$ cat src/rtl/radio_enable_pkg.sv
// Purpose: shared types and limits for the multi-channel radio-enable sequencer.
// Contents: channel state enum, channel-count and synchroniser-depth limits.
package radio_enable_pkg;

  localparam int unsigned MAX_CH   = 16;
  localparam int unsigned MIN_SYNC = 2;

  typedef enum logic [1:0] {
    OFF     = 2'd0,
    WAIT_ON = 2'd1,
    ON      = 2'd2
  } radio_ch_state_e;

endpackage

$ cat src/rtl/radio_enable_ch.sv
// Purpose: one radio channel. It synchronises the request into the clock domain,
//          applies the turn-on delay and the minimum on-time, and produces a
//          registered enable.
// Ports:
//   i_ck, i_arst     clock, asynchronous active-high reset
//   i_req_async      enable request, asynchronous to i_ck
//   i_force_off      synchronous kill; forces OFF and flushes the synchroniser
//   i_on_dly         turn-on delay, sampled only when the counter loads
//   i_min_on         minimum on-time extension, sampled only on ON entry
//   o_radio_enable   registered enable (state == ON)
//   o_busy           registered (state != OFF)
//   o_en_nxt_c       combinational next-state enable, feeds the popcount in the top
module radio_enable_ch
  import radio_enable_pkg::*;
#(
  parameter int unsigned SYNC_STAGES = 2,
  parameter int unsigned CNT_W       = 8
) (
  input  logic             i_ck,
  input  logic             i_arst,
  input  logic             i_req_async,
  input  logic             i_force_off,
  input  logic [CNT_W-1:0] i_on_dly,
  input  logic [CNT_W-1:0] i_min_on,
  output logic             o_radio_enable,
  output logic             o_busy,
  output logic             o_en_nxt_c
);

  // A chain shallower than MIN_SYNC is not a safe synchroniser, so clamp it.
  localparam int unsigned SYNC_N = (SYNC_STAGES < MIN_SYNC) ? MIN_SYNC : SYNC_STAGES;

  logic [SYNC_N-1:0] r_sync;
  logic              w_req_s;
  radio_ch_state_e   r_state;
  radio_ch_state_e   w_state_nxt;
  logic [CNT_W-1:0]  r_cnt;
  logic [CNT_W-1:0]  w_cnt_nxt;
  logic              r_en;
  logic              r_busy;
  logic              w_en_nxt;
  logic              w_busy_nxt;

  assign w_req_s = r_sync[SYNC_N-1];

  // Request synchroniser. force_off also flushes it, so on release the request
  // is re-synchronised and the full turn-on latency applies again.
  always_ff @(posedge i_ck or posedge i_arst) begin
    if (i_arst) begin
      r_sync <= '0;
    end else if (i_force_off) begin
      r_sync <= '0;
    end else begin
      r_sync <= {r_sync[SYNC_N-2:0], i_req_async};
    end
  end

  // State register, counter and registered outputs.
  always_ff @(posedge i_ck or posedge i_arst) begin
    if (i_arst) begin
      r_state <= OFF;
      r_cnt   <= '0;
      r_en    <= 1'b0;
      r_busy  <= 1'b0;
    end else begin
      r_state <= w_state_nxt;
      r_cnt   <= w_cnt_nxt;
      r_en    <= w_en_nxt;
      r_busy  <= w_busy_nxt;
    end
  end

  // Next-state and counter logic.
  always_comb begin
    w_state_nxt = r_state;
    w_cnt_nxt   = r_cnt;
    if (i_force_off) begin
      w_state_nxt = OFF;
      w_cnt_nxt   = '0;
    end else begin
      unique case (r_state)
        OFF: begin
          if (w_req_s) begin
            if (i_on_dly == '0) begin
              w_state_nxt = ON;
              w_cnt_nxt   = i_min_on;
            end else begin
              w_state_nxt = WAIT_ON;
              w_cnt_nxt   = i_on_dly;
            end
          end
        end
        WAIT_ON: begin
          if (!w_req_s) begin
            w_state_nxt = OFF;
            w_cnt_nxt   = '0;
          end else if (r_cnt == CNT_W'(1)) begin
            w_state_nxt = ON;
            w_cnt_nxt   = i_min_on;
          end else begin
            w_cnt_nxt = r_cnt - CNT_W'(1);
          end
        end
        ON: begin
          // Exit uses the pre-edge counter value; the counter saturates at 0.
          if (!w_req_s && (r_cnt == '0)) begin
            w_state_nxt = OFF;
          end else if (r_cnt != '0) begin
            w_cnt_nxt = r_cnt - CNT_W'(1);
          end
        end
        default: begin
          w_state_nxt = OFF;
          w_cnt_nxt   = '0;
        end
      endcase
    end
  end

  // Output decode from the next state; registered alongside the state.
  always_comb begin
    w_en_nxt   = (w_state_nxt == ON);
    w_busy_nxt = (w_state_nxt != OFF);
  end

  assign o_radio_enable = r_en;
  assign o_busy         = r_busy;
  assign o_en_nxt_c     = w_en_nxt;

endmodule

$ cat src/rtl/radio_enable_seq.sv
// Purpose: multi-channel radio-enable sequencer between the timing-engine request
//          logic and the radio front-end enable pins.
// Ports:
//   ck, arst       clock, asynchronous active-high reset
//   req_async      per-channel enable request, asynchronous to ck
//   force_off      synchronous global kill
//   on_dly         shared turn-on delay (cycles)
//   min_on         shared minimum on-time extension (cycles)
//   radio_enable   registered enable per channel
//   busy           per channel, state is not OFF
//   active_cnt     registered count of channels with radio_enable high
module radio_enable_seq
  import radio_enable_pkg::*;
#(
  parameter int unsigned NUM_CH      = 4,
  parameter int unsigned SYNC_STAGES = 2,
  parameter int unsigned CNT_W       = 8
) (
  input  logic                        ck,
  input  logic                        arst,
  input  logic [NUM_CH-1:0]           req_async,
  input  logic                        force_off,
  input  logic [CNT_W-1:0]            on_dly,
  input  logic [CNT_W-1:0]            min_on,
  output logic [NUM_CH-1:0]           radio_enable,
  output logic [NUM_CH-1:0]           busy,
  output logic [$clog2(NUM_CH+1)-1:0] active_cnt
);

  localparam int unsigned ACT_W = $clog2(NUM_CH + 1);
  // Instantiated channel count, clamped to MAX_CH; higher indices are tied off to 0.
  localparam int unsigned CH_N  = (NUM_CH > MAX_CH) ? MAX_CH : NUM_CH;

  logic [NUM_CH-1:0] w_en_nxt;
  logic [ACT_W-1:0]  w_pop;
  logic [ACT_W-1:0]  r_active_cnt;

  // Independent channel instances.
  for (genvar gi = 0; gi < CH_N; gi++) begin : g_ch
    radio_enable_ch #(
      .SYNC_STAGES (SYNC_STAGES),
      .CNT_W       (CNT_W)
    ) u_ch (
      .i_ck           (ck),
      .i_arst         (arst),
      .i_req_async    (req_async[gi]),
      .i_force_off    (force_off),
      .i_on_dly       (on_dly),
      .i_min_on       (min_on),
      .o_radio_enable (radio_enable[gi]),
      .o_busy         (busy[gi]),
      .o_en_nxt_c     (w_en_nxt[gi])
    );
  end

  for (genvar gi = CH_N; gi < NUM_CH; gi++) begin : g_unused
    assign radio_enable[gi] = 1'b0;
    assign busy[gi]         = 1'b0;
    assign w_en_nxt[gi]     = 1'b0;
  end

  // Popcount of the next-state enables so the count moves on the same edge.
  always_comb begin
    w_pop = '0;
    for (int i = 0; i < NUM_CH; i++) begin
      w_pop = w_pop + ACT_W'(w_en_nxt[i]);
    end
  end

  always_ff @(posedge ck or posedge arst) begin
    if (arst) begin
      r_active_cnt <= '0;
    end else begin
      r_active_cnt <= w_pop;
    end
  end

  assign active_cnt = r_active_cnt;

endmodule

$ cat config.mk
export PLATFORM = ihp-sg13g2
export DESIGN_NAME = radio_enable_seq
export DESIGN_NICKNAME = d
export VERILOG_FILES = /design/src/rtl/radio_enable_pkg.sv /design/src/rtl/radio_enable_ch.sv /design/src/rtl/radio_enable_seq.sv
export SDC_FILE = /design/constraint.sdc
export NUM_CORES = 1
export LEC_CHECK = 0
export ABC_AREA = 1
export BUFFER_PORTS_ARGS = -buffer_cell sg13g2_buf_2
export CELL_PAD_IN_SITES_DETAIL_PLACEMENT = 1
export CELL_PAD_IN_SITES_GLOBAL_PLACEMENT = 1
export CORE_MARGIN = 24
export CORE_UTILIZATION = 40
export DETAILED_ROUTE_END_ITERATION = 10
export HOLD_SLACK_MARGIN = 0.1
export PLACE_DENSITY_LB_ADDON = 0.3
export SYNTH_ARGS = -nofsm -noshare
export SYNTH_HDL_FRONTEND = slang
export SYNTH_SLANG_ARGS = --single-unit
$ cat constraint.sdc
create_clock -name ck -period 1.7 [get_ports ck]
set_clock_uncertainty 0.15 [all_clocks]
set_input_delay 0.34 -clock ck [delete_from_list [all_inputs] [get_ports ck]]
set_output_delay 0.34 -clock ck [all_outputs]
set_load 0.02 [all_outputs]
* Word level (Yosys, flattened, before mapping)
Index checks and enable logic that the tools add are counted.
Word-level totals: memories 0, bits of input ports 23, ROM bits 0, output and inout port bits 11, RAM bits 0, logic and storage cells 143, latch bits 0, bits in registers 59
Operators by class: reductions and logical operators 29, order comparisons 0, add/subtract/negate cells 7, multiply operators 0, equal/unequal tests 28, mux-type cells 58, divide/modulo/power cells 0, shift operators 0, bitwise gates (word level) 0
Operators with widths (number):
- $mux W8 | 25
- $pmux W8 S3 | 4
- $mux W2 | 25
- $logic_not A8 Y1 | 5
- $eq A8 B1 Y1 const B | 4
- $reduce_bool A8 Y1 | 4
- $sub A8 B1 Y8 const B | 4
- $ne A3 B2 Y1 const B | 8
- $pmux W2 S3 | 4
- $eq A2 B2 Y1 const B | 8
- $ne A3 B3 Y1 const B | 4
- $reduce_and A3 Y1 | 4
- $eq A2 B1 Y1 const B | 4
- $logic_not A2 Y1 | 4
- $reduce_bool A2 Y1 | 4
- $logic_and A1 B1 Y1 | 4
- $logic_not A1 Y1 | 4
- $add A2 B1 Y3 | 1
- $add A3 B1 Y3 | 1
- $add A1 B1 Y2 | 1

* Logic depth before layout (Yosys ltp)
depth in word-level cells 9, mapped depth 14, depth with buffers taken out 14

* Modules after synthesis
A second synthesis with hierarchy kept.
Second synthesis, totals: cells, all modules 573, area, all modules 7004.8 um^2
Modules (own cells, without submodules):
- radio_enable_ch | area an instance 1676.4 um^2, cells an instance 138, sequential area each 636.9 um^2, instances 4
- radio_enable_seq | area an instance 299.4 um^2, cells an instance 21, sequential area each 147.0 um^2, instances 1

* Worst setup path after synthesis
No wires, ideal clock.
kind input port to flip-flop, start point input port on_dly[3], end point register r_active_cnt[1], in the netlist active_cnt[1], data arrival time 1.272 ns, path buffers 1, slack 0.160 ns, setup time 0.118 ns, stages on the path 12, cells stage by stage nor2_1 > nand2_1 > nor3_1 > buf_1 > a21oi_2 > nand2_1 > nand2_2 > inv_4 > nand3_1 > nand2_2 > nand3_1 > nand2_1
Between the ends: elaborated cells between the ends (all ways) 21, those cells by class 3 x add/sub; 4 x eq/ne; 13 x mux; 1 x reduce/logical
RTL lines:
- start, declared | line radio_enable_seq.sv:23 | input logic [CNT_W-1:0] on_dly,
- $logic_not A8 Y1 | line radio_enable_ch.sv:84 | if (i_on_dly == '0) begin
- $mux W2 | line radio_enable_ch.sv:84
- $mux W2 | line radio_enable_ch.sv:83 | if (w_req_s) begin
- $pmux W2 S3 | line radio_enable_ch.sv:81 | unique case (r_state)
- $mux W2 | line radio_enable_ch.sv:77 | if (i_force_off) begin
- $eq A2 B2 Y1 | line radio_enable_ch.sv:122 | w_en_nxt = (w_state_nxt == ON);
- net g_ch[3].u_ch.o_en_nxt_c | line radio_enable_ch.sv:27 | output logic o_en_nxt_c
- $add A3 B1 Y3 | line radio_enable_seq.sv:66 | w_pop = w_pop + ACT_W'(w_en_nxt[i]);
- net w_pop[1] | line radio_enable_seq.sv:35 | logic [ACT_W-1:0] w_pop;
- end signal, assigned | line radio_enable_seq.sv:74 | r_active_cnt <= w_pop;
- end, declared | line radio_enable_seq.sv:36 | logic [ACT_W-1:0] r_active_cnt;
The timed path passes the listed nets, and every way through them passes these cells. A chain may end at the register's enable or synchronous reset.

* Final worst setup path
start point register g_ch[2].u_ch.r_cnt[0], end point register r_active_cnt[1], in the netlist active_cnt[1]
Between the ends: cells in the longest elaborated chain, start to end 8, elaborated cells between the ends (all ways) 11, those cells by class 2 x add/sub; 2 x eq/ne; 5 x mux; 2 x reduce/logical
Ends and longest elaborated chain:
- start, declared | line radio_enable_ch.sv:37 | logic [CNT_W-1:0] r_cnt;
- start signal, assigned | line radio_enable_ch.sv:67 | r_cnt <= w_cnt_nxt;
- $eq A8 B1 Y1 or $logic_not A8 Y1 (tied branches) | line radio_enable_ch.sv:97, radio_enable_ch.sv:106
- $mux W2 or $logic_and A1 B1 Y1 (tied branches) | line radio_enable_ch.sv:97, radio_enable_ch.sv:106
- $mux W2, on equally long branches | line radio_enable_ch.sv:94, radio_enable_ch.sv:106
- $pmux W2 S3 * | line radio_enable_ch.sv:81
- $mux W2 * | line radio_enable_ch.sv:77
- $eq A2 B2 Y1 * | line radio_enable_ch.sv:122
- net g_ch[2].u_ch.o_en_nxt_c | line radio_enable_ch.sv:27
- $add A2 B1 Y3 * | line radio_enable_seq.sv:66
- $add A3 B1 Y3 * | line radio_enable_seq.sv:66
- net w_pop[1] | line radio_enable_seq.sv:35
The timed path passes the listed nets; every way through them passes the cells marked *.

==> summary.md <==
Timing
* Hold Violations, Final: 0
* post-route setup TNS: 0 ns
* Fmax: 614 MHz
* setup violation total in the final timing report: 0
* unrepaired setup endpoints after global routing: yes
* post-route fraction of the period consumed by the critical path: 0.958
* max-fanout violation count: 0
* time the worst path needs with I/O delays and setup: 1.63 ns
* actual transition at the worst max-transition pin: 0.376 ns
* final-report max-slew violation count: 0
* Hold WS: 0.117 ns
* Max transition margin: 0.850

Placed design
* number of port buffers: 33
* half-perimeter wire length of the detailed placement result: 11,700 um
* placed instance area: 6680 um^2
* last weighted congestion value of the routability-driven placer: 0.480

Synth
* number of instances in the synthesized netlist: 476
* number of synthesis warnings: 1
* combined area of all synthesized cells: 6220 um^2
* Net Count, Synth: 499
* top cells by area, synth: sg13g2_dfrbpq_1, sg13g2_nand2_1, sg13g2_o21ai_1
* most used flip-flop cell after synthesis: sg13g2_dfrbpq_1
* Synth Area per Inst: 13.1 um^2
* post-synth top area cell: sg13g2_dfrbpq_1
* proportion of synthesized chip area in sequential cells: 0.433
* area share of the largest cell type after synthesis: 0.433
* #FFs+latches synth: 55
* number of unique standard cell types used by synthesis: 27

Worst setup path
* startpoint type of the worst setup path: register
* Worst EP arrival: 1.60 ns
* worst path required time: 1.67 ns
* slowest library cell on the worst path: sg13g2_dfrbpq_1
* cells on worst reg2reg path: 11
* cell-by-cell listing of the critical path: nor2_1, nand2_1, nor2_2, inv_1, nor2_1, a21oi_1, a221oi_1, nor2_2, buf_1, nand3_1, nand2_2
* worst-path fanout max: 5
* type of the worst setup path: reg2reg
* Worst setup EP type: register
* largest stage delay on the critical path: 0.22 ns

Routing
* Routed Wire Length: 14,900 um
* routed vias/inst: 6.08
* residual antenna-violating net count after detailed routing: 0
* Metal4 wirelength from detailed routing: 376 um
* wire per inst: 27.1 um
* overall via count from detail_route: 3,349
* Metal3 WL: 6330 um
* drt drc: 0
* violation count after the first detailed-route iteration: 197
* Metal2 layer wirelength in the final routing: 8230 um
* length of the first detailed-routing pass in iterations: 4

Cells and area
* multi-input gate area in the final layout: 3040 um^2
* final design area excluding fillers: 6990 um^2
* count of nets after finishing: 575
* n_diodes: 0
* proportion of layout cells with a drive suffix above 1: 0.152
* fillers: 1,126
* sequential standard cell area: 2700 um^2
* Area growth, synth to finish: 12.3%

GRT
* global-route total usage across every layer: 0.0696
* number of antenna violations at the first check in global routing: 0
* overflow left after global routing: 0
* wire length of the first global-routing pass: 23,400 um
* maximum number of pins on one net before global-route repair: 9
* number of global-route vias before repair: 3,540

Power and ir drop
* power density relative to cell area: 378 nW/um^2
* maximum VDD drop: 0.00338 V
* Final Power: 2.64 mW
* leakage power total: 473 nW

Clocking
* clock sink count: 55
* Clk Latency, worst-skew pair: 0.24 ns
* H-tree levels: 3
* CTS Buffer Depth: 2
* number of buffers created by CTS: 9
* CTS Root Buffer Type: sg13g2_buf_4
* Clock transition at path regs: 0.05 ns
* CTS tree: done

Die
* FP Rows: 32
* count of pins on the block boundary: 34
* die outline width: 173 um
* floorplan die area: 29,800 um^2
* CORE AREA: 15,000 um^2
* tap cell count: 0
* Die H: 173 um
* effective utilization at floorplan: 0.414

Worst hold path
* classification of the worst-slack hold path: reg2reg
* hold-critical path depth: 1

Job
* maxcap violations: 0

Status
* run status: finished, final reports clean

==> sequential cells by signal, indices dropped and copies added (netlist names) <==
signal / cells
g_ch.u_ch.o_busy: 4
g_ch.u_ch.o_radio_enable: 4
active_cnt: 3
g_ch.u_ch.r_cnt: 32
g_ch.u_ch.r_sync: 8
g_ch.u_ch.r_state: 4
==> metrics by stage <==
stage / setup WS (ns) / util / instances
3_5_place_dp: -0.123 / 0.444 / 528
2_1_floorplan: 0.0385 / - / 476
3_3_place_gp: 0.0242 / 0.444 / 528
4_1_cts: 0.0633 / 0.458 / 542
5_1_grt: -0.0477 / 0.465 / 551
6_report: 0.0710 / 0.465 / 551
==> where the power goes <==
part / internal [mW] / switching, mW
sequential: 1.81 / 0.0223
combinational: 0.122 / 0.215
clock: 0.197 / 0.281
total: 2.12 / 0.518
==> metal layers <==
layer,global-route usage,share of wire
Metal2,0.181,0.55
Metal3,0.106,0.42
Metal4,0,0.025
Metal5,0,0
==> synthesized netlist by cell type, types with 2 or more instances <==
library cell	n
sg13g2_nor2_2	6
sg13g2_xnor2_1	8
sg13g2_inv_4	2
sg13g2_a22oi_1	13
sg13g2_a21o_1	3
sg13g2_nor3_2	4
sg13g2_nand2b_1	4
sg13g2_nand2_2	6
sg13g2_nor2_1	45
sg13g2_o21ai_1	69
sg13g2_a221oi_1	7
sg13g2_nand4_1	4
sg13g2_buf_1	11
sg13g2_nand3_1	28
sg13g2_inv_1	71
sg13g2_a21oi_1	19
sg13g2_nand2_1	92
sg13g2_nor2b_1	14
sg13g2_dfrbpq_1	55
sg13g2_a21oi_2	2
sg13g2_nor3_1	5
sg13g2_xor2_1	3
==> what timing repair did <==
item / in CTS / in global routing
setup buffers: 0 / 9
gates resized for setup: 0 / 13
endpoints found under the hold margin: 4 / 0
endpoints found under the setup margin: 0 / 18
hold buffers: 4 / 0
==> worst paths after layout <==
path / startpoint / end / slack (ns)
setup / recovery: g_ch[2].u_ch.r_cnt[0]$_DFFE_PP0P_ / active_cnt[1]$_DFF_PP0_ / 0.07
hold / removal: g_ch[0].u_ch.r_sync[0]$_DFF_PP0_ / g_ch[0].u_ch.r_sync[1]$_DFF_PP0_ / 0.12
setup reg to reg: g_ch[2].u_ch.r_cnt[0]$_DFFE_PP0P_ / active_cnt[1]$_DFF_PP0_ / 0.07
hold reg to reg: g_ch[0].u_ch.r_sync[0]$_DFF_PP0_ / g_ch[0].u_ch.r_sync[1]$_DFF_PP0_ / 0.12
max in group asynchronous: arst / g_ch[0].u_ch.r_cnt[5]$_DFFE_PP0P_ / 0.73
min in group asynchronous: arst / g_ch[1].u_ch.r_cnt[6]$_DFFE_PP0P_ / 0.37
==> layout make-up <==
class                   instances  share of cell area
repair buffers                 77              0.0989
multi-input cells             335               0.435
flip-flops and latches         55               0.387
clock inverters                 1            0.000779
inverters                      74              0.0600
clock buffers                   9              0.0187
==> layout by cell type (no fill, tap or decap), types with 5 or more instances in the layout <==
master and count:
sg13g2_nor2b_1 13, sg13g2_buf_4 11, sg13g2_a22oi_1 13, sg13g2_nor2_2 7, sg13g2_a21oi_1 19, sg13g2_nand2_1 88
sg13g2_xnor2_1 8, sg13g2_buf_2 36, sg13g2_dfrbpq_1 51, sg13g2_a221oi_1 7, sg13g2_nor2_1 44, sg13g2_nor3_2 5
sg13g2_inv_1 70, sg13g2_buf_1 34, sg13g2_nand3_1 28, sg13g2_o21ai_1 69, sg13g2_nand2_2 10
==> worst max-delay path, delay by kind of cell, from the launching register on <==
| kind | cells | cell delay (ns) |
|---|---|---|
| flip-flops | 1 | 0.22 |
| AO/OA/AOI/OAI | 2 | 0.26 |
| AND/OR/NAND/NOR | 7 | 0.71 |
| buffers and inverters | 2 | 0.18 |
==> cells by family (layout without fill, tap and decap cells) <==
kind of cell	count (synthesis)	in the layout	share of synthesized area
AO/OA/AOI/OAI	113	113	0.178
XOR/XNOR	11	11	0.0257
buffers and inverters	86	161	0.0834
flip-flops	55	55	0.433
AND/OR/NAND/NOR	211	211	0.280
Power figures use the tool's default switching activity.
